`src/rtl/fft_pkg.sv`:
```
// Shared constants and helpers for the 32-point FFT datapath.
package fft_pkg;

  localparam int FFT_DATA_W   = 16;
  localparam int FFT_N_POINTS = 32;
  localparam int FFT_LOG2N    = 5;

  // Write-side state: filling the current bank, or waiting for it to drain
  typedef enum logic {
    W_FILL  = 1'b0,
    W_STALL = 1'b1
  } wr_state_e;

  // Bit-reversed sample index; shared with the output reorder stage
  function automatic logic [FFT_LOG2N-1:0] bitrev(input logic [FFT_LOG2N-1:0] k);
    logic [FFT_LOG2N-1:0] r;
    for (int b = 0; b < FFT_LOG2N; b++) begin
      r[b] = k[FFT_LOG2N-1-b];
    end
    return r;
  endfunction

endpackage

```
`src/rtl/fft_frame_bank.sv`:
```
// One frame of complex sample storage: single write port, whole-frame read.
module fft_frame_bank
  import fft_pkg::*;
#(
  parameter int DATA_W   = FFT_DATA_W,
  parameter int N_POINTS = FFT_N_POINTS,
  parameter int LOG2N    = FFT_LOG2N
) (
  input  logic                       clk_i,
  input  logic                       clr_i,
  input  logic                       we_i,
  input  logic [LOG2N-1:0]           addr_i,
  input  logic signed [DATA_W-1:0]   re_i,
  input  logic signed [DATA_W-1:0]   im_i,
  output logic [N_POINTS*DATA_W-1:0] frame_re_o,
  output logic [N_POINTS*DATA_W-1:0] frame_im_o
);

  logic signed [DATA_W-1:0] re_q [N_POINTS];
  logic signed [DATA_W-1:0] im_q [N_POINTS];

  // Slot storage: cleared as a whole, written one slot per beat
  always_ff @(posedge clk_i) begin
    if (clr_i) begin
      for (int s = 0; s < N_POINTS; s++) begin
        re_q[s] <= '0;
        im_q[s] <= '0;
      end
    end else if (we_i) begin
      re_q[addr_i] <= re_i;
      im_q[addr_i] <= im_i;
    end
  end

  // Flatten slots so slot s sits at bits [s*DATA_W +: DATA_W]
  always_comb begin
    frame_re_o = '0;
    frame_im_o = '0;
    for (int s = 0; s < N_POINTS; s++) begin
      frame_re_o[s*DATA_W +: DATA_W] = re_q[s];
      frame_im_o[s*DATA_W +: DATA_W] = im_q[s];
    end
  end

endmodule

```
`src/rtl/fft_input_framer.sv`:
```
// Serial-to-parallel ping-pong framer feeding FFT stage 1.
module fft_input_framer
  import fft_pkg::*;
#(
  parameter int DATA_W      = FFT_DATA_W,
  parameter int N_POINTS    = FFT_N_POINTS,
  parameter int LOG2N       = FFT_LOG2N,
  parameter int BIT_REVERSE = 1
) (
  input  logic                       clk_100,
  input  logic                       reset_all,
  input  logic                       in_valid,
  output logic                       in_ready,
  input  logic signed [DATA_W-1:0]   in_re,
  input  logic signed [DATA_W-1:0]   in_im,
  input  logic                       in_last,
  output logic                       frame_valid,
  input  logic                       frame_ready,
  output logic [N_POINTS*DATA_W-1:0] frame_re,
  output logic [N_POINTS*DATA_W-1:0] frame_im,
  output logic                       frame_err,
  output logic [7:0]                 frame_cnt
);

  logic [LOG2N-1:0] idx_q, idx_d;
  logic             wr_bank_q, wr_bank_d;
  logic             rd_bank_q, rd_bank_d;
  logic [1:0]       full_q, full_d;
  logic [7:0]       cnt_q, cnt_d;
  logic             err_q, err_d;
  wr_state_e        wr_state_q, wr_state_d;

  logic             accept, consume, last_slot;
  logic [LOG2N-1:0] wr_addr;
  logic [N_POINTS*DATA_W-1:0] bank_re [2];
  logic [N_POINTS*DATA_W-1:0] bank_im [2];

  assign in_ready    = (wr_state_q == W_FILL);
  assign frame_valid = full_q[rd_bank_q];
  assign frame_err   = err_q;
  assign frame_cnt   = cnt_q;

  assign accept    = in_valid & in_ready;
  assign consume   = frame_valid & frame_ready;
  assign last_slot = (idx_q == LOG2N'(N_POINTS-1));
  assign wr_addr   = (BIT_REVERSE != 0) ? bitrev(idx_q) : idx_q;

  fft_frame_bank #(.DATA_W(DATA_W), .N_POINTS(N_POINTS), .LOG2N(LOG2N)) u_bank0 (
    .clk_i      (clk_100),
    .clr_i      (reset_all),
    .we_i       (accept & ~wr_bank_q),
    .addr_i     (wr_addr),
    .re_i       (in_re),
    .im_i       (in_im),
    .frame_re_o (bank_re[0]),
    .frame_im_o (bank_im[0])
  );

  fft_frame_bank #(.DATA_W(DATA_W), .N_POINTS(N_POINTS), .LOG2N(LOG2N)) u_bank1 (
    .clk_i      (clk_100),
    .clr_i      (reset_all),
    .we_i       (accept & wr_bank_q),
    .addr_i     (wr_addr),
    .re_i       (in_re),
    .im_i       (in_im),
    .frame_re_o (bank_re[1]),
    .frame_im_o (bank_im[1])
  );

  // The bank being read only changes when it is consumed, so the frame stays stable
  assign frame_re = rd_bank_q ? bank_re[1] : bank_re[0];
  assign frame_im = rd_bank_q ? bank_im[1] : bank_im[0];

  // Next-state for both sides; completing one bank and draining the other can coincide
  always_comb begin
    idx_d     = idx_q;
    wr_bank_d = wr_bank_q;
    rd_bank_d = rd_bank_q;
    full_d    = full_q;
    cnt_d     = cnt_q;
    err_d     = 1'b0;

    if (consume) begin
      full_d[rd_bank_q] = 1'b0;
      rd_bank_d         = ~rd_bank_q;
      cnt_d             = cnt_q + 8'd1;
    end

    if (accept) begin
      if (last_slot) begin
        // A full count of beats always keeps the frame; a missing in_last is only flagged
        full_d[wr_bank_q] = 1'b1;
        wr_bank_d         = ~wr_bank_q;
        idx_d             = '0;
        err_d             = ~in_last;
      end else if (in_last) begin
        // Early in_last drops the partial frame; the same bank is refilled from slot 0
        idx_d = '0;
        err_d = 1'b1;
      end else begin
        idx_d = idx_q + 1'b1;
      end
    end

    // Ready is registered: a freed bank reopens the write side one cycle later
    wr_state_d = full_d[wr_bank_d] ? W_STALL : W_FILL;
  end

  // Control state registers with synchronous reset
  always_ff @(posedge clk_100) begin
    if (reset_all) begin
      idx_q      <= '0;
      wr_bank_q  <= 1'b0;
      rd_bank_q  <= 1'b0;
      full_q     <= 2'b00;
      cnt_q      <= 8'd0;
      err_q      <= 1'b0;
      wr_state_q <= W_FILL;
    end else begin
      idx_q      <= idx_d;
      wr_bank_q  <= wr_bank_d;
      rd_bank_q  <= rd_bank_d;
      full_q     <= full_d;
      cnt_q      <= cnt_d;
      err_q      <= err_d;
      wr_state_q <= wr_state_d;
    end
  end

endmodule

```
`config.mk`:
```
export PLATFORM = asap7
export DESIGN_NAME = fft_input_framer
export DESIGN_NICKNAME = d
export VERILOG_FILES = /design/src/rtl/fft_pkg.sv /design/src/rtl/fft_frame_bank.sv /design/src/rtl/fft_input_framer.sv
export SDC_FILE = /design/constraint.sdc
export NUM_CORES = 2
export LEC_CHECK = 0
export BUFFER_PORTS_ARGS = -buffer_cell BUFx2_ASAP7_75t_R
export CORE_MARGIN = 1.5
export CORE_UTILIZATION = 35
export CORNER = WC
export CTS_BUF_LIST = BUFx8_ASAP7_75t_R
export DETAILED_ROUTE_END_ITERATION = 7
export PLACE_DENSITY_LB_ADDON = 0.25
export SYNTH_ARGS = -nofsm -noshare
export SYNTH_HDL_FRONTEND = slang
export SYNTH_HIERARCHICAL = 1
export SYNTH_MINIMUM_KEEP_SIZE = 0
export SYNTH_SLANG_ARGS = --single-unit
```
`constraint.sdc`:
```
# times in ps, capacitances in fF
create_clock -name clk_100 -period 1100 [get_ports clk_100]
set_input_delay 220 -clock clk_100 [delete_from_list [all_inputs] [get_ports clk_100]]
set_output_delay 220 -clock clk_100 [all_outputs]
set_load 1 [all_outputs]
```
# Word level (Yosys, flattened, before mapping)
# Memory sizes are Yosys's and may differ from the RTL's.
# Cells that the tools add are included.
[totals]
reg_bits = 19
mem_bits_rw = 2048
out_inout_bits = 1035
word_cells = 78
n_memories = 4
[op_classes]
addsub = 2
order_cmp = 5
n_eq_ne = 1
muxes = 40
bitwise_logic = 12
n_reduce_logical = 7
[memory_table]
columns = ["name", "depth", "width", "read_ports", "rd_ports_with_merged_regs", "write_ports", "line_no", "source"]
rows = [
  ["u_bank0.im_q", 32, 16, 32, 0, 32, "fft_frame_bank.sv:20", "logic signed [DATA_W-1:0] im_q [N_POINTS];"],
  ["u_bank0.re_q", 32, 16, 32, 0, 32, "fft_frame_bank.sv:19", "logic signed [DATA_W-1:0] re_q [N_POINTS];"],
  ["u_bank1.im_q", 32, 16, 32, 0, 32, "fft_frame_bank.sv:20", ""],
  ["u_bank1.re_q", 32, 16, 32, 0, 32, "fft_frame_bank.sv:19", ""],
]
[op_table]
columns = ["op", "count"]
rows = [
  ["$mux 512", 2],
  ["$mux 16", 4],
  ["$reduce_or 16->1", 4],
  ["$mux 5", 6],
  ["$mux 1", 23],
  ["$add 8x1->8 const B", 1],
  ["$lt 1x2->1 const B", 3],
  ["$mux 2", 3],
  ["$add 5x1->5 const B", 1],
  ["$eq 5x5->1 const B", 1],
  ["$not 1->1", 5],
  ["$and 1x1->1", 4],
  ["$and 2x2->2", 1],
  ["$demux 1 s1", 2],
  ["$ge 1x1->1 const B", 2],
  ["$logic_and 1x1->1", 2],
  ["$not 2->2", 1],
  ["$or 2x2->2", 1],
  ["$reduce_or 2->1", 1],
]

# Depth between registers and ports, before layout
[depth]
depth_word = 13
mapped_depth = 9
mapped_depth_nobuf = 6

# Cells and area by module
# Netlist, hierarchy kept.
[modules_own_cells]
columns = ["module", "n_inst", "cells_per_inst", "area_each_um2"]
rows = [
  ["fft_frame_bank (u_bank0)", 1, 5230, 636.650],
  ["fft_frame_bank (u_bank1)", 1, 5230, 636.140],
  ["fft_input_framer", 1, 2403, 211.104],
]

# Least setup slack after synthesis
# No wires, ideal clock.
[synth_path]
path_type = "input -> register"
from = "input in_valid"
to = "memory u_bank1/im_q[29][0] (netlist name)"
arrival_ps = 577.8
required_time_ps = 1071.7
setup_slack_ps = 493.9
cell_stages = 9
path_buffers = 3
path_cell_list = "AND2x2 AND2x2 INVx1 BUFx2 OR5x1 BUFx2 BUFx3 OAI21x1 OA21x2"
[synth_lines]
columns = ["element", "line_no", "source"]
rows = [
  ["start, declared", "fft_input_framer.sv:12", "input logic in_valid,"],
  ["end, declared", "fft_frame_bank.sv:20", ""],
]

# Worst setup path after layout
[layout_path]
from = "register rd_bank_q"
to = "output frame_im[187]"
[layout_via]
elab_chain_len = 1
[layout_rtl]
columns = ["element", "line_no", "source"]
rows = [
  ["start, declared", "fft_input_framer.sv:27", "logic rd_bank_q, rd_bank_d;"],
  ["start signal, assigned", "fft_input_framer.sv:122", "rd_bank_q <= rd_bank_d;"],
  ["$mux 512", "fft_input_framer.sv:72", "assign frame_im = rd_bank_q ? bank_im[1] : bank_im[0];"],
  ["end, declared", "fft_input_framer.sv:20", "output logic [N_POINTS*DATA_W-1:0] frame_im,"],
]
# Every way passes these cells.

==> metrics.yaml <==
status: "finished with violations"
violations: "max-slew violations"
nets: 13320
max_slew_margin_pct: -4.763
port_buffers: 1071
coreArea_mm2: 0.004217
die_w_um: 68.11
m4_usage_pct: 3.945
slew_viol_final: 35
power.share.clock_pct: 43.5
gr-usage-all-layers_pct: 12.08
postRouteAntennaNets: 0
dieHeight_um: 68.11
final.fill_count: 21190
post_drt_wl_per_cell_um: 3.481
start_kind: "flop"
use_m3_pct: 23.43
ctsHoldBuffers: 0
min_period_over_period_pct: 93.52
antenna_cells: 0
yosysSeqAreaShare_pct: 40.62
cp.arrival_ps: 809
dpl.cell_count: 13720
grt_pass1_wl_um: 67270
htreeDepth: 5
grt_setup_unrepaired: "false"
synth_area_leaders: "DFFHQNx1, AO21x1, AND3x1"
power_density_mw_per_mm2: 2160
hold_viol_final: 0
tightest_slew_ps: 335.2
syn_nets: 12900
utilization_pct: 37.64
busiest_layer: "M2"
p_leak_nw: 25250
ioPinCount: 1072
grt_pass1_vias: 92720
required_ps: 880
cts_tree: "done"
wirelength_um: 49400
yosysUniqueCellTypes: 29
crit_fanout: 44
cts_num_sinks: 2067
drt-vias-per-instance: 7.900
p_switching_uw: 794.7
instances_no_fill: 14190
dr.pass1.iters: 4
avgSynthCellArea_um2: 0.1154
combPwrFrac_pct: 4.8
die_area_mm2: 0.004639
yosys.area.top_type: "DFFHQNx1"
post_cts_resized: 0
hpwl_um: 32370
area_delta_synth_final_pct: 6.944
clock_latency_ps: 190
min_period_ps: 1029
seqPwrFrac_pct: 51.7
synth_seq_cells: 2067
drt-initial-drc-count: 1910
drc: 0
root_buffer: "BUFx8"
pre_cts_slack_ps: 267.3
min_path_type: "in2reg"
initial_utilization_pct: 35.19
maxCapViolCount: 0
clock.fmax_mhz: 972.1
postCtsSetupBuffers: 0
fin_skew_ps: 18.32
peakVddDrop_v: 0.0009570
worstSetupEndpointType: "output port"
drive_gt1_share_pct: 27.34
swShare_pct: 23.19
clk_pin_slew_ps: 21
via_count: 112100
gp_congestion: 0.5744
synth_top_area_share_pct: 40.62
fin_ws_ps: 71.32
grt_overflow: 0
setup_violations: 0
synth_area_mm2: 0.001484
netlist_instances: 12860
timing.hold.ws_ps: 81.67
cts_max_path_buffers: 4
grt_max_degree: 106
p_int_mw: 2.608
numCtsBuffers: 280
tns_ps: 0
critPathKind: "reg2out"
ys_warn_count: 34
m2_usage_pct: 29.55
rows: 240
## Yosys cell counts
master    instances
AND2x2         1030
AND3x1         1168
AND4x1            9
AND5x1            4
AO211x2           1
AO21x1         2192
AO22x1          124
AO31x2            1
AOI211x1          1
AOI21x1           4
BUFx2          1121
BUFx3            89
BUFx4f           12
BUFx6f           15
DFFHQNx1       2067
INVx1          2084
INVx2             1
NAND2x1          51
NAND3x1           2
NOR2x1         1165
NOR3x1            2
OA211x2           4
OA21x2          896
OAI21x1         770
OR2x2             6
OR3x1             7
OR4x1            16
OR5x1            19
XNOR2x2           2
## state kept, by name, indices dropped and copies added, names as in the netlist
signal        count
u_bank0/im_q    512
u_bank1/re_q    512
u_bank0/re_q    512
frame_cnt         8
u_bank1/im_q    512
wr_state_q        1
rd_bank_q         1
idx_q             5
wr_bank_q         1
frame_err         1
full_q            2
## metal layers
metal | routed length, um | vias to the layer above | share of wire (%)
M1 | - | 41710 | -
M2 | 20360 | 62840 | 41
M3 | 22700 | 6468 | 46
M4 | 4969 | 1085 | 10
M5 | 1362 | 2 | 2.8
M6 | 2 | 0 | 0.0040
M7 | 0 | - | 0
## logic make-up after synthesis
group                  count (synthesis)  share of synthesized area, %
AO/OA/AOI/OAI                       3993                         26.34
XOR/XNOR                               2                       0.02162
buffers and inverters               3322                         12.42
AND/OR/NAND/NOR                     3479                         20.60
flip-flops                          2067                         40.62
## final timing paths
check	start	end	slack [ps]	cells after the start
worst max register to register	idx_q[0]$_SDFFE_PP0P_	u_bank0/im_q[14][6]$_SDFFCE_PN0P_	300	7
worst min-delay path	in_last	idx_q[4]$_SDFFE_PP0P_	82	3
worst max-delay path	rd_bank_q$_SDFFE_PP0P_	frame_im[187]	71	4
worst min register to register	frame_cnt[4]$_SDFFE_PP0P_	frame_cnt[4]$_SDFFE_PP0P_	94	1
## layout by cell type, fill, tap and decap left out, types with 9 or more instances in the layout
cell type	count
AND4x1	9
INVx4	10
INVx3	10
NOR2x1	1165
AO21x1	2192
DFFHQNx1	2066
AND3x1	1168
BUFx5	92
AO22x1	124
OAI21x1	770
NAND2x1	51
BUFx6f	36
INVx1	2187
OR5x1	19
OA21x2	896
BUFx4	25
OR4x1	16
BUFx2	1145
BUFx8	329
BUFx3	76
AND2x2	1030
## cell type report
class                   count  area (um2)  area share [%]
clock buffers             328       57.39           3.616
clock inverters           141       8.748          0.5513
inverters                2085       91.30           5.753
multi-input cells        7474       696.9           43.91
flip-flops and latches   2067       602.8           37.98
well taps                 722       21.05           1.327
repair buffers           1375       108.8           6.858
## power groups by stage
stage          Clock [mW]  Combinational (mW)  Sequential [mW]
6_report             1.49               0.166             1.77
5_1_grt              1.57               0.172             1.77
4_1_cts              1.50               0.167             1.77
3_5_place_dp            0               0.167             1.83
3_3_place_gp            0               0.167             1.83
2_1_floorplan           0               0.124             1.83
## metrics by stage
step / total power, mW / instance area [um2]
after global routing: 3.508 / 1587
after detailed placement: 1.997 / 1521
after CTS: 3.436 / 1587
after global placement: 1.997 / 1520
final: 3.428 / 1587
after floorplan: 1.953 / 1484
## worst max-delay path, stage by stage (launching register included)
cell and delay [ps]:
DFFHQNx3 169, INVx4 118, BUFx2 150, AO21x1 76
BUFx2 42
No activity file was read; power rests on OpenSTA's default activity.
